The PDK used here is IHP SG13G2 with a modified .lib file: the timing, capacitance and power values were changed, while the .lef, .gds and wire RC files are unchanged. All results below are for the modified .lib, and differ from what the original PDK gives.

`config.mk`:
```
export PLATFORM = ihp-sg13g2
export DESIGN_NAME = butterfly_mac_accum
export DESIGN_NICKNAME = d
export VERILOG_FILES = /design/src/rtl/butterfly_mac_accum.sv
export SDC_FILE = /design/constraint.sdc
export NUM_CORES = 1
export LEC_CHECK = 0
export BUFFER_PORTS_ARGS = -buffer_cell sg13g2_buf_2
export CORE_ASPECT_RATIO = 1.1
export CORE_MARGIN = 20
export CORE_UTILIZATION = 39
export CTS_CLUSTER_SIZE = 7
export DETAILED_ROUTE_END_ITERATION = 6
export GPL_TIMING_DRIVEN = 0
export LIB_FILES = /design/modified/sg13g2_stdcell_typ_1p20V_25C.lib
export REMOVE_ABC_BUFFERS = 1
export SYNTH_ARGS = -nofsm -noshare
export SYNTH_HDL_FRONTEND = slang
export SYNTH_SLANG_ARGS = --single-unit
export TNS_END_PERCENT = 5
```
`constraint.sdc`:
```
create_clock -name clk_MAC -period 3.24 [get_ports clk_MAC]
set_input_delay 0.486 -clock clk_MAC [delete_from_list [all_inputs] [get_ports clk_MAC]]
set_output_delay 0.486 -clock clk_MAC [all_outputs]
set_load 0.01 [all_outputs]
```
`src/rtl/butterfly_mac_accum.sv`:
```
// Radix-2 FFT butterfly accumulate-and-combine stage: accumulates B*W partial products,
// forms A+BW / A-BW with scale, round and saturate, and stages real/imag pairs to a valid/ready output.
module butterfly_mac_accum #(
    parameter int DW    = 16,
    parameter int ACC_W = DW + 2,
    parameter int SCALE = 1,
    parameter int SAT   = 1
) (
    input  logic          clk_MAC,
    input  logic          rst,
    input  logic          clr,
    input  logic          flag_clr,
    input  logic          prod_vld,
    input  logic          prod_sub,
    input  logic [DW-1:0] in_prod,
    input  logic [DW-1:0] in_A_R,
    input  logic [DW-1:0] in_A_I,
    input  logic          Ld_R,
    input  logic          Ld_I,
    output logic          ld_rdy,
    input  logic          out_rdy,
    output logic          out_vld,
    output logic [DW-1:0] OUT1_R,
    output logic [DW-1:0] OUT1_I,
    output logic [DW-1:0] OUT2_R,
    output logic [DW-1:0] OUT2_I,
    output logic          ovf,
    output logic          err
);
    // state  | meaning
    // EMPTY  | no part staged
    // HAVE_R | real pair staged, waiting for imag
    // HAVE_I | imag pair staged, waiting for real
    // BOTH   | full pair staged, output register busy
    typedef enum logic [1:0] {EMPTY, HAVE_R, HAVE_I, BOTH} state_t;

    // One guard bit over a+p plus one for the rounding add, so neither can wrap.
    localparam int SW = ACC_W + 2;
    localparam logic signed [SW-1:0] HALF = SW'((2 ** SCALE) / 2);
    localparam logic signed [SW-1:0] MAXV = SW'((64'sd1 <<< (DW - 1)) - 64'sd1);
    localparam logic signed [SW-1:0] MINV = ~MAXV;

    state_t state, state_nxt;
    logic signed [ACC_W-1:0] acc;
    logic [DW-1:0] stg_1r, stg_2r, stg_1i, stg_2i;
    logic [DW-1:0] nxt_1r, nxt_2r, nxt_1i, nxt_2i;
    logic [DW-1:0] a_sel;
    logic signed [SW-1:0] a_x, p_x, s1, s2;
    logic [DW:0] q1, q2;
    logic signed [ACC_W-1:0] prod_x;
    logic ld_r_ok, ld_i_ok, complete, xfer, err_set, ovf_set;

    function automatic logic [DW:0] scale_sat(input logic signed [SW-1:0] s);
        logic signed [SW-1:0] r;
        r = (s + HALF) >>> SCALE;
        if (r > MAXV)
            return {1'b1, (SAT != 0) ? MAXV[DW-1:0] : r[DW-1:0]};
        else if (r < MINV)
            return {1'b1, (SAT != 0) ? MINV[DW-1:0] : r[DW-1:0]};
        else
            return {1'b0, r[DW-1:0]};
    endfunction

    assign ld_rdy = (state != BOTH);
    assign prod_x = {{(ACC_W-DW){in_prod[DW-1]}}, in_prod};

    always_comb begin
        a_sel = Ld_R ? in_A_R : in_A_I;
        a_x   = {{(SW-DW){a_sel[DW-1]}}, a_sel};
        p_x   = {{(SW-ACC_W){acc[ACC_W-1]}}, acc};
        s1    = a_x + p_x;
        s2    = a_x - p_x;
        q1    = scale_sat(s1);
        q2    = scale_sat(s2);
    end

    always_comb begin
        ld_r_ok   = Ld_R && (state == EMPTY || state == HAVE_I);
        ld_i_ok   = Ld_I && !Ld_R && (state == EMPTY || state == HAVE_R);
        complete  = (state == BOTH) || (state == HAVE_R && ld_i_ok) || (state == HAVE_I && ld_r_ok);
        xfer      = complete && (!out_vld || out_rdy);
        err_set   = (Ld_R && Ld_I) || (Ld_R && !ld_r_ok) || (Ld_I && !Ld_R && !ld_i_ok);
        ovf_set   = (ld_r_ok || ld_i_ok) && (q1[DW] || q2[DW]);
        nxt_1r    = ld_r_ok ? q1[DW-1:0] : stg_1r;
        nxt_2r    = ld_r_ok ? q2[DW-1:0] : stg_2r;
        nxt_1i    = ld_i_ok ? q1[DW-1:0] : stg_1i;
        nxt_2i    = ld_i_ok ? q2[DW-1:0] : stg_2i;
        state_nxt = state;
        if (xfer)
            state_nxt = EMPTY;
        else if (complete)
            state_nxt = BOTH;
        else if (ld_r_ok)
            state_nxt = HAVE_R;
        else if (ld_i_ok)
            state_nxt = HAVE_I;
    end

    always_ff @(posedge clk_MAC or negedge rst) begin
        if (!rst)
            state <= EMPTY;
        else
            state <= state_nxt;
    end

    always_ff @(posedge clk_MAC or negedge rst) begin
        if (!rst) begin
            acc     <= '0;
            stg_1r  <= '0;
            stg_2r  <= '0;
            stg_1i  <= '0;
            stg_2i  <= '0;
            OUT1_R  <= '0;
            OUT2_R  <= '0;
            OUT1_I  <= '0;
            OUT2_I  <= '0;
            out_vld <= 1'b0;
            ovf     <= 1'b0;
            err     <= 1'b0;
        end else begin
            // Any load, taken or rejected, pre-empts clr and the product this cycle.
            if (ld_r_ok || ld_i_ok)
                acc <= '0;
            else if (Ld_R || Ld_I)
                acc <= acc;
            else if (clr)
                acc <= '0;
            else if (prod_vld)
                acc <= prod_sub ? acc - prod_x : acc + prod_x;
            stg_1r <= nxt_1r;
            stg_2r <= nxt_2r;
            stg_1i <= nxt_1i;
            stg_2i <= nxt_2i;
            if (xfer) begin
                OUT1_R  <= nxt_1r;
                OUT2_R  <= nxt_2r;
                OUT1_I  <= nxt_1i;
                OUT2_I  <= nxt_2i;
                out_vld <= 1'b1;
            end else if (out_rdy) begin
                out_vld <= 1'b0;
            end
            ovf <= (ovf && !flag_clr) || ovf_set;
            err <= (err && !flag_clr) || err_set;
        end
    end
endmodule
```
`ihp-sg13g2_excerpts/config.mk`:
```
# From ihp-sg13g2/config.mk (excerpt)
# A value set with ?= is a default, which the design's own settings replace.
export DONT_USE_CELLS += \
sg13g2_lgcp_1 \
sg13g2_sighold \
sg13g2_slgcp_1 \
sg13g2_dfrbp_2
export MIN_ROUTING_LAYER    ?= Metal2
export MAX_ROUTING_LAYER    ?= Metal5
```
`ihp-sg13g2_excerpts/tech.lef`:
```
# From ihp-sg13g2/lef/sg13g2_tech.lef (excerpt)
LAYER Metal2
  TYPE ROUTING ;
  DIRECTION VERTICAL ;
  PITCH 0.48 ;
  WIDTH 0.20 ;
END Metal2
LAYER Metal3
  TYPE ROUTING ;
  DIRECTION HORIZONTAL ;
  PITCH 0.42 ;
  WIDTH 0.20 ;
END Metal3
LAYER Metal4
  TYPE ROUTING ;
  DIRECTION VERTICAL ;
  PITCH 0.48 ;
  WIDTH 0.20 ;
END Metal4
LAYER Metal5
  TYPE ROUTING ;
  DIRECTION HORIZONTAL ;
  PITCH 0.42 ;
  WIDTH 0.20 ;
END Metal5
# From ihp-sg13g2/lef/sg13g2_stdcell.lef (excerpt)
SITE CoreSite
  CLASS CORE ;
  SIZE 0.48 BY 3.78 ;
END CoreSite
```
`ihp-sg13g2_excerpts/setRC.tcl`:
```
# From ihp-sg13g2/setRC.tcl (excerpt)
# kohm/um and pF/um, for estimates until the routed wires are extracted.
set_layer_rc -layer Metal2 -resistance 2.53519E-03 -capacitance 1.69121E-04
set_layer_rc -layer Metal3 -resistance 1.54329E-03 -capacitance 1.82832E-04
set_layer_rc -layer Metal4 -resistance 6.31424E-04 -capacitance 1.66454E-04
set_layer_rc -layer Metal5 -resistance 6.84051E-04 -capacitance 8.57431E-05
set_wire_rc -signal -resistance 2.07259E-03 -capacitance 1.73072E-04
set_wire_rc -clock -resistance 2.48603E-03 -capacitance 1.44812E-04
```
`ihp-sg13g2_excerpts/modified/cells.lib`:
```
/* modified .lib: these are not the original PDK's values */
/* Excerpt of the modified library that the flow read. It holds, for a selection of cell families,
   the type with the most total area after synthesis of the first run. It also covers part of the
   worst setup path after layout of the first run. Some of that path's arcs have their delay table,
   with only the index points near the path's slews and loads. Of an arc's conditions, only those
   that set its delay on the path are kept. The other tables are samples, cut to their first index
   points. Other cells, attributes and tables are omitted. */
/* /design/modified/sg13g2_stdcell_typ_1p20V_25C.lib (modified) */
library (sg13g2_stdcell_typ_1p20V_25C) {
  delay_model : table_lookup;
  capacitive_load_unit (1,pf);
  leakage_power_unit : "1pW";
  time_unit : "1ns";
  voltage_unit : "1V";
  input_threshold_pct_fall : 50;
  input_threshold_pct_rise : 50;
  nom_voltage : 1.2;
  output_threshold_pct_fall : 50;
  output_threshold_pct_rise : 50;
  slew_lower_threshold_pct_fall : 20;
  slew_lower_threshold_pct_rise : 20;
  slew_upper_threshold_pct_fall : 80;
  slew_upper_threshold_pct_rise : 80;
  power_lut_template (POWER_7x7ds1) {
    variable_1 : input_transition_time;
    variable_2 : total_output_net_capacitance;
  }
  lu_table_template (TIMING_DELAY_7x7ds1) {
    variable_1 : input_net_transition;
    variable_2 : total_output_net_capacitance;
  }
  power_lut_template (passive_POWER_7x1ds1) {
    variable_1 : input_transition_time;
  }
  cell (sg13g2_a21o_2) {
    area : 14.5152;
    pin (X) {
      direction : "output";
      function : "((A1*A2)+B1)";
      timing () {
        related_pin : "A1";
        timing_sense : positive_unate;
        timing_type : combinational;
        when : "!B1";
        cell_fall (TIMING_DELAY_7x7ds1) {
          index_1 ("0.0186, 0.0966");
          index_2 ("0.001, 0.0468, 0.078");
          values ( \
            "0.104551, 0.173166, 0.206539", \
            "0.132188, 0.201168, 0.234821" \
          );
        }
      }
    }
    pin (A1) {
      direction : "input";
      capacitance : 0.00368139;
    }
    pin (A2) {
      direction : "input";
      capacitance : 0.00367332;
    }
    pin (B1) {
      direction : "input";
      capacitance : 0.00349063;
    }
  }
  cell (sg13g2_a21oi_1) {
    area : 9.072;
    cell_leakage_power : 155.689;
    pin (Y) {
      direction : "output";
      function : "!((A1*A2)+B1)";
      internal_power () {
        related_pin : "B1";
        rise_power (POWER_7x7ds1) {
          index_1 ("0.0186, 0.0966");
          index_2 ("0.001, 0.0234");
          values ( \
            "0.00227092, 0.00272402", \
            "0.00221073, 0.00247201" \
          );
        }
      }
    }
    pin (A1) {
      direction : "input";
      capacitance : 0.00382768;
    }
    pin (A2) {
      direction : "input";
      capacitance : 0.00387285;
    }
    pin (B1) {
      direction : "input";
      capacitance : 0.00365543;
    }
  }
  cell (sg13g2_and2_1) {
    area : 9.072;
    cell_leakage_power : 216.048;
    pin (X) {
      direction : "output";
      function : "(A*B)";
      timing () {
        related_pin : "A";
        timing_sense : positive_unate;
        timing_type : combinational;
        cell_rise (TIMING_DELAY_7x7ds1) {
          index_1 ("0.0966, 0.174");
          index_2 ("0.0234, 0.039");
          values ( \
            "0.169927, 0.213991", \
            "0.192097, 0.236388" \
          );
        }
      }
    }
    pin (A) {
      direction : "input";
      capacitance : 0.00246628;
    }
    pin (B) {
      direction : "input";
      capacitance : 0.00246004;
    }
  }
  cell (sg13g2_buf_1) {
    area : 7.2576;
    cell_leakage_power : 167.682;
    pin (X) {
      direction : "output";
      function : "A";
      timing () {
        related_pin : "A";
        timing_sense : positive_unate;
        timing_type : combinational;
        cell_fall (TIMING_DELAY_7x7ds1) {
          index_1 ("0.0186, 0.0966");
          index_2 ("0.0234, 0.039");
          values ( \
            "0.0766026, 0.10137", \
            "0.100917, 0.12573" \
          );
        }
      }
    }
    pin (A) {
      direction : "input";
      capacitance : 0.00215022;
    }
  }
  cell (sg13g2_dfrbpq_1) {
    area : 48.9888;
    cell_leakage_power : 1051.66;
    pin (Q) {
      direction : "output";
      function : "IQ";
      timing () {
        related_pin : "CLK";
        timing_sense : non_unate;
        timing_type : rising_edge;
        cell_rise (TIMING_DELAY_7x7ds1) {
          index_1 ("0.0186, 0.0966");
          index_2 ("0.001, 0.0234");
          values ( \
            "0.15006, 0.212694", \
            "0.186128, 0.249314" \
          );
        }
      }
    }
    pin (CLK) {
      direction : "input";
      capacitance : 0.00254811;
      internal_power () {
        rise_power (passive_POWER_7x1ds1) {
          index_1 ("0.0186, 0.0966, 0.174");
          values ( \
            "0.0112677, 0.0108737, 0.0109006" \
          );
        }
      }
    }
    pin (D) {
      direction : "input";
      capacitance : 0.00130605;
    }
    pin (RESET_B) {
      direction : "input";
      capacitance : 0.00467973;
    }
    ff (IQ,IQN) {
      clear : "RESET_B'";
      clocked_on : "CLK";
      next_state : "D";
    }
  }
  cell (sg13g2_inv_1) {
    area : 5.4432;
    cell_leakage_power : 78.754;
    pin (Y) {
      direction : "output";
      function : "!(A)";
      timing () {
        related_pin : "A";
        timing_sense : negative_unate;
        timing_type : combinational;
        cell_rise (TIMING_DELAY_7x7ds1) {
          index_1 ("0.0186, 0.0966, 0.174");
          index_2 ("0.001, 0.0234");
          values ( \
            "0.0146009, 0.0602768", \
            "0.0282817, 0.0904391", \
            "0.0351161, 0.114331" \
          );
        }
      }
    }
    pin (A) {
      direction : "input";
      capacitance : 0.00260938;
    }
  }
  cell (sg13g2_mux2_1) {
    area : 18.144;
    cell_leakage_power : 428.63;
    pin (X) {
      direction : "output";
      function : "(!S*A0)+(S*A1)";
      timing () {
        related_pin : "S";
        timing_sense : negative_unate;
        timing_type : combinational;
        when : "(A0 * !A1)";
        cell_fall (TIMING_DELAY_7x7ds1) {
          index_1 ("0.0966, 0.174, 0.3294");
          index_2 ("0.001, 0.0234");
          values ( \
            "0.0963155, 0.133278", \
            "0.108229, 0.145126", \
            "0.125318, 0.162267" \
          );
        }
      }
    }
    pin (A0) {
      direction : "input";
      capacitance : 0.00266933;
    }
    pin (A1) {
      direction : "input";
      capacitance : 0.00276923;
    }
    pin (S) {
      direction : "input";
      capacitance : 0.0048483;
    }
  }
  cell (sg13g2_nand2_1) {
    area : 7.2576;
    cell_leakage_power : 141.367;
    pin (Y) {
      direction : "output";
      function : "!(A*B)";
    }
    pin (A) {
      direction : "input";
      capacitance : 0.00337654;
    }
    pin (B) {
      direction : "input";
      capacitance : 0.0034844;
    }
  }
  cell (sg13g2_nand4_1) {
    area : 10.8864;
    pin (Y) {
      direction : "output";
      function : "!(A*B*C*D)";
      timing () {
        related_pin : "D";
        timing_sense : negative_unate;
        timing_type : combinational;
        cell_fall (TIMING_DELAY_7x7ds1) {
          index_1 ("0.0966, 0.174");
          index_2 ("0.001, 0.0234");
          values ( \
            "0.0859473, 0.229088", \
            "0.099935, 0.247614" \
          );
        }
      }
    }
    pin (A) {
      direction : "input";
      capacitance : 0.00335911;
    }
    pin (B) {
      direction : "input";
      capacitance : 0.0035221;
    }
    pin (C) {
      direction : "input";
      capacitance : 0.00354401;
    }
    pin (D) {
      direction : "input";
      capacitance : 0.00350923;
    }
  }
  cell (sg13g2_nor2_1) {
    area : 7.2576;
    cell_leakage_power : 174.139;
    pin (Y) {
      direction : "output";
      function : "!(A+B)";
      timing () {
        related_pin : "A";
        timing_sense : negative_unate;
        timing_type : combinational;
        cell_rise (TIMING_DELAY_7x7ds1) {
          index_1 ("0.0186, 0.0966");
          index_2 ("0.001, 0.0234, 0.039");
          values ( \
            "0.0268467, 0.110667, 0.168125", \
            "0.0419908, 0.130586, 0.188237" \
          );
        }
      }
    }
    pin (A) {
      direction : "input";
      capacitance : 0.00395288;
    }
    pin (B) {
      direction : "input";
      capacitance : 0.00379478;
    }
  }
  cell (sg13g2_o21ai_1) {
    area : 9.072;
    cell_leakage_power : 187.427;
    pin (Y) {
      direction : "output";
      function : "!((A1+A2)*B1)";
      timing () {
        related_pin : "A2";
        timing_sense : negative_unate;
        timing_type : combinational;
        cell_fall (TIMING_DELAY_7x7ds1) {
          index_1 ("0.0186, 0.0966");
          index_2 ("0.001, 0.0234, 0.039");
          values ( \
            "0.0287054, 0.0975813, 0.144438", \
            "0.0456729, 0.123181, 0.170643" \
          );
        }
      }
      internal_power () {
        related_pin : "B1";
        rise_power (POWER_7x7ds1) {
          index_1 ("0.0186, 0.0966");
          index_2 ("0.001, 0.0234, 0.039");
          values ( \
            "0.00170888, 0.00222709, 0.0022194", \
            "0.00155412, 0.00198893, 0.00202825" \
          );
        }
      }
    }
    pin (A1) {
      direction : "input";
      capacitance : 0.00394471;
    }
    pin (A2) {
      direction : "input";
      capacitance : 0.0039085;
    }
    pin (B1) {
      direction : "input";
      capacitance : 0.00375527;
    }
  }
  cell (sg13g2_or2_1) {
    area : 9.072;
    cell_leakage_power : 144.768;
    pin (X) {
      direction : "output";
      function : "(A+B)";
    }
    pin (A) {
      direction : "input";
      capacitance : 0.00269094;
    }
    pin (B) {
      direction : "input";
      capacitance : 0.00250386;
    }
  }
  cell (sg13g2_or4_1) {
    area : 14.5152;
    pin (X) {
      direction : "output";
      function : "(A+B+C+D)";
      timing () {
        related_pin : "C";
        timing_sense : positive_unate;
        timing_type : combinational;
        cell_rise (TIMING_DELAY_7x7ds1) {
          index_1 ("0.0186, 0.0966");
          index_2 ("0.001, 0.0234, 0.039");
          values ( \
            "0.0341351, 0.0703345, 0.0939157", \
            "0.0554953, 0.0920695, 0.115661" \
          );
        }
      }
    }
    pin (A) {
      direction : "input";
      capacitance : 0.00282076;
    }
    pin (B) {
      direction : "input";
      capacitance : 0.00272189;
    }
    pin (C) {
      direction : "input";
      capacitance : 0.00268619;
    }
    pin (D) {
      direction : "input";
      capacitance : 0.0025967;
    }
  }
  cell (sg13g2_xnor2_1) {
    area : 14.5152;
    cell_leakage_power : 317.47;
    pin (Y) {
      direction : "output";
      function : "!(A^B)";
      timing () {
        related_pin : "B";
        timing_sense : positive_unate;
        timing_type : combinational;
        when : "A";
        cell_fall (TIMING_DELAY_7x7ds1) {
          index_1 ("0.0186, 0.0966");
          index_2 ("0.0234, 0.039");
          values ( \
            "0.145239, 0.201863", \
            "0.175883, 0.232702" \
          );
        }
      }
    }
    pin (A) {
      direction : "input";
      capacitance : 0.00500339;
    }
    pin (B) {
      direction : "input";
      capacitance : 0.0045286;
    }
  }
}
```
The following results are with the modified .lib, not the original.
== The excerpt's cells in the synthesized netlist of the first run ==
Cells by type
  dfrbpq_1: number 151, total area 7397.3 sq um
  o21ai_1: number 172, total area 1560.4 sq um
  a21oi_1: number 135, total area 1224.7 sq um
  nor2_1: number 161, total area 1168.5 sq um
  xnor2_1: number 69, total area 1001.5 sq um
  nand2_1: number 110, total area 798.3 sq um
  buf_1: number 78, total area 566.1 sq um
  mux2_1: number 29, total area 526.2 sq um
  and2_1: number 28, total area 254.0 sq um
  inv_1: number 46, total area 250.4 sq um
  or2_1: number 21, total area 190.5 sq um
  nand4_1: number 12, total area 130.6 sq um
  or4_1: number 6, total area 87.1 sq um
  a21o_2: number 1, total area 14.5 sq um
  types not in the excerpt (20): number 308, total area 3538.9 sq um
  total: number 1327, total area 18709.1 sq um

== Worst setup path after layout of the first run, arc by arc ==
With extracted wires. A load is pins plus wire; the timer also models wire resistance, so a delay can differ from the table's value at that load.
Launch
  kind: in2reg
  input arrival: 0.4860 ns
Arc by arc
  buf_2: arc A->X, transitions rise->rise, input wire delay 0.0000 ns, input slew 0.0001 ns, load capacitance 0.0048 pF, arc delay 0.0376 ns, output arrival 0.5236 ns
  buf_1: arc A->X, transitions rise->rise, input wire delay 0.0001 ns, input slew 0.0149 ns, load capacitance 0.0557 pF, arc delay 0.1425 ns, output arrival 0.6662 ns
  buf_2: arc A->X, transitions rise->rise, input wire delay 0.0004 ns, input slew 0.1636 ns, load capacitance 0.0731 pF, arc delay 0.1557 ns, output arrival 0.8222 ns
  buf_1: arc A->X, transitions rise->rise, input wire delay 0.0008 ns, input slew 0.1106 ns, load capacitance 0.0448 pF, arc delay 0.1504 ns, output arrival 0.9734 ns
  mux2_1: arc S->X, transitions rise->fall, input wire delay 0.0014 ns, input slew 0.1331 ns, load capacitance 0.0096 pF, arc delay 0.1160 ns, output arrival 1.0908 ns
  buf_1: arc A->X, transitions fall->fall, input wire delay 0.0002 ns, input slew 0.0293 ns, load capacitance 0.0387 pF, arc delay 0.1040 ns, output arrival 1.1949 ns
  xnor2_1: arc B->Y, transitions fall->fall, input wire delay 0.0004 ns, input slew 0.0886 ns, load capacitance 0.0309 pF, arc delay 0.1998 ns, output arrival 1.3951 ns
  a22oi_1: arc B2->Y, transitions fall->rise, input wire delay 0.0001 ns, input slew 0.1743 ns, load capacitance 0.0088 pF, arc delay 0.1336 ns, output arrival 1.5288 ns
  and4_1: arc D->X, transitions rise->rise, input wire delay 0.0001 ns, input slew 0.1093 ns, load capacitance 0.0158 pF, arc delay 0.2282 ns, output arrival 1.7571 ns
  or4_1: arc C->X, transitions rise->rise, input wire delay 0.0003 ns, input slew 0.0877 ns, load capacitance 0.0184 pF, arc delay 0.0813 ns, output arrival 1.8387 ns
  o21ai_1: arc A2->Y, transitions rise->fall, input wire delay 0.0003 ns, input slew 0.0462 ns, load capacitance 0.0199 pF, arc delay 0.0950 ns, output arrival 1.9340 ns
  a22oi_1: arc B2->Y, transitions fall->rise, input wire delay 0.0003 ns, input slew 0.0958 ns, load capacitance 0.0094 pF, arc delay 0.1158 ns, output arrival 2.0501 ns
  nand4_1: arc D->Y, transitions rise->fall, input wire delay 0.0001 ns, input slew 0.1034 ns, load capacitance 0.0070 pF, arc delay 0.1252 ns, output arrival 2.1754 ns
  a21o_2: arc A1->X, transitions fall->fall, input wire delay 0.0001 ns, input slew 0.0901 ns, load capacitance 0.0376 pF, arc delay 0.1846 ns, output arrival 2.3601 ns
  and2_1: arc B->X, transitions fall->fall, input wire delay 0.0006 ns, input slew 0.0758 ns, load capacitance 0.0144 pF, arc delay 0.1231 ns, output arrival 2.4838 ns
  a22oi_1: arc B2->Y, transitions fall->rise, input wire delay 0.0001 ns, input slew 0.0550 ns, load capacitance 0.0165 pF, arc delay 0.1400 ns, output arrival 2.6239 ns
  and2_1: arc A->X, transitions rise->rise, input wire delay 0.0001 ns, input slew 0.1526 ns, load capacitance 0.0335 pF, arc delay 0.2142 ns, output arrival 2.8382 ns
  buf_1: arc A->X, transitions rise->rise, input wire delay 0.0004 ns, input slew 0.1455 ns, load capacitance 0.0597 pF, arc delay 0.1864 ns, output arrival 3.0251 ns
  a21oi_1: arc A1->Y, transitions rise->fall, input wire delay 0.0008 ns, input slew 0.1756 ns, load capacitance 0.0072 pF, arc delay 0.1100 ns, output arrival 3.1358 ns
End of the path
  arrival time: 3.1360 ns
  data required time: 3.3682 ns
  setup slack: 0.2322 ns

The following results are with the modified .lib, not the original.
==> key figures, run 1 <==
Outcome
  – Outcome: complete, but fails checks
  – Failing checks: max-fanout violations

Timing
  – Final setup vio count: 0
  – Tightest Pin Transition: 0.421 ns
  – Final count of hold timing violations: 0
  – Final slew viol count: 0
  – Max-fanout violation count: 1
  – Clk_skew: 0.0287 ns
  – Final min period: 3.01 ns
  – RSZ-0062 raised after global routing: yes
  – F_max: 0.332 GHz
  – Max-slew headroom: 0.832
  – Total negative slack: 0 ns
  – Final period utilization: 0.928

Detailed routing
  – Post-route antenna net violation count: 0
  – Vias post-DR: 10.2k
  – Drt drc: 0
  – Vias/cell: 6.54
  – Avg WL per Cell: 29.2 um
  – Overall routed net length: 45.3 mm
  – Initial drt markers: 505
  – Detailed Routing Iterations Pass 1: 5

Critical path
  – Critical-path cell list: buf_2, buf_1, buf_2, buf_1, mux2_1, buf_1, xnor2_1, a22oi_1, and4_1, or4_1, o21ai_1, a22oi_1, nand4_1, a21o_2, and2_1, a22oi_1, and2_1, buf_1, a21oi_1
  – FF-to-FF Start: acc[2]$_DFFE_PN0P_
  – CP startpoint: Ld_R
  – Critical path's largest stage delay: approximately 0.23 ns
  – FF-to-FF setup slack: between 0.7 and 0.8 ns
  – CP startpoint kind: primary input
  – Critical path class: in2reg
  – Cell mode on critical path: buf_1
  – Max stage delay cell, worst path: and4_1
  – Worst path required time: 3.37 ns
  – Worst EP arrival: 3.14 ns
  – Crit path capture type: flip-flop
  – Max FO, Critical Path: 8

Die
  – Tap cells: 0
  – Initial Utilization: 0.396
  – Die Y-Extent: between 200 and 300 um
  – Core area: 47200 um^2
  – Num rows: 60
  – Die area: 67100 um^2
  – Chip width: 249 um
  – Num ports: 125

Place
  – PortBufs: 124
  – Hpwl dp: 35.9 mm
  – GPL Wtd Cong: 0.520
  – Cell area after placement: 19900 um^2
  – Inst Count DP: 1486

Synth
  – Mapped Cells: 1327
  – Unique masters post-synth: 34
  – Yosys warns: 1
  – Mean area per synthesized cell: 14.1 um^2
  – Cell Area, Synth: 18700 um^2
  – Sequential area share after synthesis: 0.395
  – #FFs+latches synth: approximately 150

Layout
  – Diodes inserted: 0
  – Register area: 7400 um^2
  – Area of the multi-input gates: 10100 um^2
  – NumNets Final: 1602
  – Non-Filler Instances: 1552
  – Design Area, Final: about 22000 um^2
  – Filler cell count: approximately 2.9k
  – Fraction of final layout cells sized beyond drive strength 1: 0.128
  – Area Overhead vs Synth: 15.2%

Job
  – Max Cap Viol: 0

Power
  – Worst vdd ir: around 9.1 mV
  – Cell Pwr Density: 374 nW/um^2
  – Static Leak: 2250 nW

Min path
  – Worst Hold Launch: OUT1_I[4]$_DFFE_PN0P_
  – Hold Crit Class: reg2reg

Global route
  – Vias in the first global route: about 10k
  – Largest net degree at the start of global routing: 17
  – GR Util All Layers: 0.0891
  – First-pass GRT wire length: between 60 and 70 mm
  – Global route overflow: 0
  – Initial antenna violation count: 0

CTS
  – CTS clk-pin slew, worst paths: around 0.020 ns
  – CTS tree: built
  – CTS max path bufs: 3
  – CTS Buf Count: 49
  – CTS root buffer: buf_8
  – # H-tree levels: 5
  – Clk Latency, worst-skew pair: between 0.2 and 0.3 ns
  – CTS Sinks: 151
path summary, 6_finish.rpt:
kind | endpoint | cells after the start
max reg2reg | stg_1r[6]$_DFF_PN0_ | 17
min | OUT1_I[4]$_DFFE_PN0P_ | 1
max | stg_2i[2]$_DFF_PN0_ | 19
max in group asynchronous | OUT2_I[7]$_DFFE_PN0P_ | 5
min in group asynchronous | stg_2r[14]$_DFF_PN0_ | 2
min reg2reg | OUT1_I[4]$_DFFE_PN0P_ | 1
final cells by class:
cell class / count / area share
clock buffer: 49 / 0.0698
clock inverter: 9 / 0.00227
inverter: 47 / 0.0120
multi-input combinational: 1017 / 0.468
sequential: 151 / 0.343
timing repair buffer: 279 / 0.105
state kept, by name, summed over array words and instances, names as in the netlist:
signal	flops
out_vld	1
acc	18
stg_2r	16
ovf	1
OUT1_I	16
state	2
OUT2_I	16
err	1
stg_2i	16
OUT1_R	16
stg_1r	16
stg_1i	16
OUT2_R	16
placed cells by master, fill, tap and decap left out, drive strengths merged, types with 43 or more instances in the layout:
master | synthesis | routed
nand2 | 110 | 110
o21ai | 172 | 172
a21oi | 146 | 146
inv | 47 | 56
xnor2 | 69 | 69
a221oi | 43 | 43
dfrbpq | 151 | 151
buf | 112 | 328
nor2 | 162 | 162
per-layer routing:
layer | track usage | routed length (um) | part of all wire
Metal2 | 0.215 | 22800 | 0.50
Metal3 | 0.147 | 21100 | 0.47
Metal4 | 0.00117 | 1480 | 0.033
Metal5 | 0 | 0 | 0
power by group:
part / switching, mW / internal [mW] / total, mW
logic: 1.15 / 0.835 / 1.98
clock network: 0.651 / 1.72 / 2.37
registers: 0.209 / 3.50 / 3.71
total: 2.01 / 6.06 / 8.06
timing repair:
action | CTS | global route
hold endpoints to repair | 0 | 0
hold buffers | 0 | 0
resized for setup | 0 | 3
pin swaps | 2 | 3
endpoints found under the setup margin | 34 | 66
setup buffers | 5 | 3
through the flow:
step / hold WS, ns / worst slack [ns] / total power [mW] / util
after floorplan: 0.240 / 0.731 / 4.86 / -
after global placement: 0.248 / -0.184 / 5.59 / 0.399
after detailed placement: 0.247 / -0.340 / 5.69 / 0.422
after CTS: 0.252 / 0.0560 / 8.08 / 0.456
after global routing: 0.223 / -0.00915 / 8.43 / 0.456
final: 0.251 / 0.232 / 8.06 / 0.456
worst max-delay path, delay by kind of cell:
kind	cells	cell delay (ns)
mux	1	0.12
compound gates	6	0.78
buf+inv	6	0.78
simple gates	5	0.77
xor+xnor	1	0.20
Yosys cell counts:
cell type / instances / area, um^2
and4_1: 2 / 29.0
nand3b_1: 9 / 114
or4_1: 6 / 87.1
nor2_1: 161 / 1170
buf_1: 78 / 566
or2_1: 21 / 191
a21o_2: 1 / 14.5
nor2b_1: 23 / 209
nand3_1: 34 / 308
nand2b_2: 6 / 87.1
dfrbpq_1: 151 / 7400
a22oi_1: 26 / 282
xor2_1: 13 / 189
buf_2: 22 / 200
buf_4: 8 / 116
nand2_1: 110 / 798
inv_1: 46 / 250
inv_2: 1 / 7.26
or3_1: 9 / 114
nor4_1: 6 / 65.3
a21oi_1: 135 / 1220
nand4_1: 12 / 131
mux2_1: 29 / 526
and2_1: 28 / 254
and3_1: 3 / 38.1
o21ai_1: 172 / 1560
a21oi_2: 11 / 160
nor2_2: 1 / 10.9
a221oi_1: 43 / 624
buf_8: 4 / 94.3
a21o_1: 28 / 356
nand2b_1: 28 / 254
xnor2_1: 69 / 1000
nor3_1: 31 / 281
cell families after synthesis:
kind of cell,share of synthesized area
simple gates,0.221
compound gates,0.226
buf+inv,0.0659
flops,0.395
xor+xnor,0.0636
mux,0.0281
(Power assumes the default switching activity.)
==> inputs of run 2 (changes only) <==
--- a/config.mk
+++ b/config.mk
@@ -5,7 +5,10 @@
 export SDC_FILE = /design/constraint.sdc
 export NUM_CORES = 1
 export LEC_CHECK = 0
+export ABC_AREA = 1
 export BUFFER_PORTS_ARGS = -buffer_cell sg13g2_buf_2
+export CELL_PAD_IN_SITES_DETAIL_PLACEMENT = 1
+export CELL_PAD_IN_SITES_GLOBAL_PLACEMENT = 2
 export CORE_ASPECT_RATIO = 1.1
 export CORE_MARGIN = 20
 export CORE_UTILIZATION = 39
@@ -13,6 +16,7 @@
 export DETAILED_ROUTE_END_ITERATION = 6
 export GPL_TIMING_DRIVEN = 0
 export LIB_FILES = /design/modified/sg13g2_stdcell_typ_1p20V_25C.lib
+export PLACE_DENSITY_LB_ADDON = 0.1
 export REMOVE_ABC_BUFFERS = 1
 export SYNTH_ARGS = -nofsm -noshare
 export SYNTH_HDL_FRONTEND = slang
The following results are with the modified .lib, not the original.
==> key figures, run 2 <==
Timing
  – Final period utilization: 0.901 (-0.0268)
  – Final setup vio count: 0 (unchanged)
  – Clk_skew: 0.0143 ns (-0.0144 ns)
  – Final slew viol count: 0 (unchanged)
  – Final min period: 2.92 ns (-0.0869 ns)
  – Max-fanout violation count: 1 (unchanged)
  – F_max: 0.342 GHz (+3.0%)
  – RSZ-0062 raised after global routing: no
  – Tightest Pin Transition: 0.277 ns (-0.144 ns)
  – Final count of hold timing violations: 0 (unchanged)
  – Max-slew headroom: 0.890 (+0.0573)

Critical path
  – CP startpoint kind: primary input
  – Worst EP arrival: 3.05 ns (-0.09 ns)
  – Cell mode on critical path: nor2_2
  – Max stage delay cell, worst path: buf_1
  – Critical path class: in2reg
  – Crit path capture type: flip-flop
  – Worst reg2reg path depth: 29 (+12)
  – Worst path required time: 3.37 ns (about the same)
  – Critical path's largest stage delay: 0.26 ns (+0.03 ns)
  – Max FO, Critical Path: 8 (unchanged)

Layout
  – Commonest non-fill, non-tap cell in the layout: nor2_1
  – Diodes inserted: 0 (unchanged)
  – Number of flip-flops in the largest register: 18 (unchanged)
  – Final Util: 0.466 (+0.00938)
  – Top reg by flops: acc
  – NumNets Final: 1489 (-7.1%)
  – Non-Filler Instances: 1439 (-7.3%)
  – Most used cells in the layout excluding fill and tap cells: 232 x nor2_1, 173 x nor2b_1, 151 x dfrbpq_1
  – Fraction of final layout cells sized beyond drive strength 1: 0.221 (+0.0928)
  – Filler cell count: 3067 (+6.3%)
  – Area Overhead vs Synth: 16.4%
  – Design Area, Final: 20100 um^2 (-6.8%)

Synth
  – Unique masters post-synth: 31 (-8.8%)
  – Primary FF master, synth: dfrbpq_1
  – Largest area contributor in the netlist: dfrbpq_1
  – Synth area leaders: dfrbpq_1 43%, nor2_1 9.8%, nor2b_1 9.1%
  – Cell Area, Synth: 17300 um^2 (-7.8%)
  – #FFs+latches synth: 151 (unchanged)
  – Yosys warns: 1 (unchanged)
  – Area fraction of the dominant cell type after synthesis: 0.429 (+0.0334)
  – Synth top cells by count: 232 x nor2_1, 173 x nor2b_1, 151 x dfrbpq_1
  – Mapped Cells: 1211 (-8.7%)
  – Most common cell in the netlist: nor2_1
  – Mean area per synthesized cell: 14.2 um^2 (+1.0%)
  – Sequential area share after synthesis: 0.429 (+0.0334)

Power
  – Clock power share: 0.252 (-0.042)
  – Sw Share: 0.269 (+0.0200)
  – Combinational power share: 0.321 (+0.075)
  – P_sw: 2.51 mW (+25%)
  – Static Leak: 1920 nW (-15%)
  – Worst vdd ir: 6.65 mV (-27%)
  – Cell Pwr Density: 466 nW/um^2 (+25%)
  – Internal: 6.84 mW (+13%)
  – Sequential power share: 0.427 (-0.033)

CTS
  – # H-tree levels: 5 (unchanged)
  – CTS tree: built
  – CTS Buf Count: 49 (unchanged)
  – CTS clk-pin slew, worst paths: 0.02 ns (about the same)
  – CTS root buffer: buf_8
  – Clk Latency, worst-skew pair: 0.25 ns (about the same)
  – CTS Sinks: 151 (unchanged)
  – CTS max path bufs: 3 (unchanged)
  – CTS Hold Buffers Added: 0 (unchanged)
  – Post-CTS Setup Inserts: 0 (-5)
  – Post-cts resize count: 0 (unchanged)

Global route
  – Global route overflow: 0 (unchanged)
  – Vias in the first global route: 8922 (-12%)
  – First-pass GRT wire length: 57.9 mm (-17%)
  – Largest net degree at the start of global routing: 17 (unchanged)
  – Initial antenna violation count: 0 (unchanged)
  – GR Util All Layers: 0.0794 (-0.00968)

Detailed routing
  – Initial drt markers: 212 (-58%)
  – Detailed Routing Iterations Pass 1: 4 (-1)
  – Post-route antenna net violation count: 0 (unchanged)
  – Vias/cell: 5.56 (-15%)
  – Drt drc: 0 (unchanged)
  – Avg WL per Cell: 25.9 um (-11%)
  – Overall routed net length: 37.2 mm (-18%)
  – Vias post-DR: 7994 (-21%)

Die
  – Num ports: 125 (unchanged)
  – Tap cells: 0 (unchanged)
  – Initial Utilization: 0.400 (+0.00401)
  – Die area: 62700 um^2 (-6.6%)
  – Die Y-Extent: 261 um (-3.4%)
  – Num rows: 57 (-5.0%)
  – Core area: 43100 um^2 (-8.7%)
  – Chip width: 241 um (-3.3%)

Place
  – Inst Count DP: 1381 (-7.1%)
  – Cell area after placement: 18500 um^2 (-7.0%)
  – Hpwl dp: 29.9 mm (-17%)
  – PortBufs: 124 (unchanged)
  – GPL Wtd Cong: 0.516 (-0.62%)

Min path
  – Hold Crit Class: reg2reg
  – Min-Delay Path Depth: 1 (unchanged)

Outcome
  – Outcome: complete, but fails checks
  – Failing checks: max-fanout violations

Job
  – Max Cap Viol: 0 (unchanged)
run 2: area by class of cell:
type | instances | area, um^2 | area share
clock buffer | 49 | 1500 | 0.0749
timing repair buffer | 208 | 1730 | 0.0864
clock inverter | 9 | 49.0 | 0.00244
inverter | 96 | 561 | 0.0279
sequential | 151 | 7400 | 0.368
multi-input combinational | 926 | 8830 | 0.440
run 2: metrics by stage:
stage / setup TNS (ns) / hold slack, ns / setup WS, ns / total power, mW
after floorplan: 0 / 0.245 / 0.175 / 6.05
after detailed placement: 0 / 0.253 / 0.0257 / 7.06
after CTS: 0 / 0.258 / 0.278 / 9.46
after global placement: -58.47 / 0.250 / -1.33 / 6.99
final: 0 / 0.253 / 0.319 / 9.36
after global routing: 0 / 0.266 / 0.0440 / 9.89
run 2: worst paths after layout:
| path | start | endpoint | slack (ns) |
|---|---|---|---|
| setup / recovery | Ld_R | OUT1_R[3]$_DFFE_PN0P_ | 0.32 |
| hold / removal | OUT1_R[15]$_DFFE_PN0P_ | OUT1_R[15]$_DFFE_PN0P_ | 0.25 |
| setup reg to reg | acc[1]$_DFFE_PN0P_ | OUT2_R[1]$_DFFE_PN0P_ | 1.14 |
| hold reg to reg | OUT1_R[15]$_DFFE_PN0P_ | OUT1_R[15]$_DFFE_PN0P_ | 0.25 |
| max in group asynchronous | rst | OUT2_I[15]$_DFFE_PN0P_ | 2.07 |
| min in group asynchronous | rst | stg_2r[5]$_DFF_PN0_ | 0.65 |
run 2: power by group through the flow:
stage	Combinational, mW	Sequential [mW]	Clock (mW)
3_5_place_dp	3.05	4.01	0
2_1_floorplan	2.01	4.03	0
4_1_cts	3.07	4.00	2.38
6_report	3.00	3.99	2.36
5_1_grt	3.36	4.06	2.47
3_3_place_gp	2.98	4.00	0
run 2: per-layer routing:
metal	GRT usage	routed length, um	vias up
Metal5	0	0	-
Metal3	0.137	17600	41
Metal4	0.000550	339	0
Metal2	0.185	19300	3590
Metal1	-	-	4363
run 2: critical path, delay by kind of cell:
family	cells	cell delay, ns
and+or+nand+nor	28	1.38
buffers and inverters	6	1.08
AOI/OAI and AO/OA	1	0.12
run 2: cell families (layout without fill, tap and decap cells):
family                 count (synthesis)  after routing  share of synthesized area
multiplexers                          15             15                     0.0158
AO/OA/AOI/OAI                         86             86                     0.0473
buffers and inverters                134            362                     0.0592
flip-flops                           151            151                      0.429
AND/OR/NAND/NOR                      781            781                      0.412
XOR/XNOR                              44             44                     0.0370
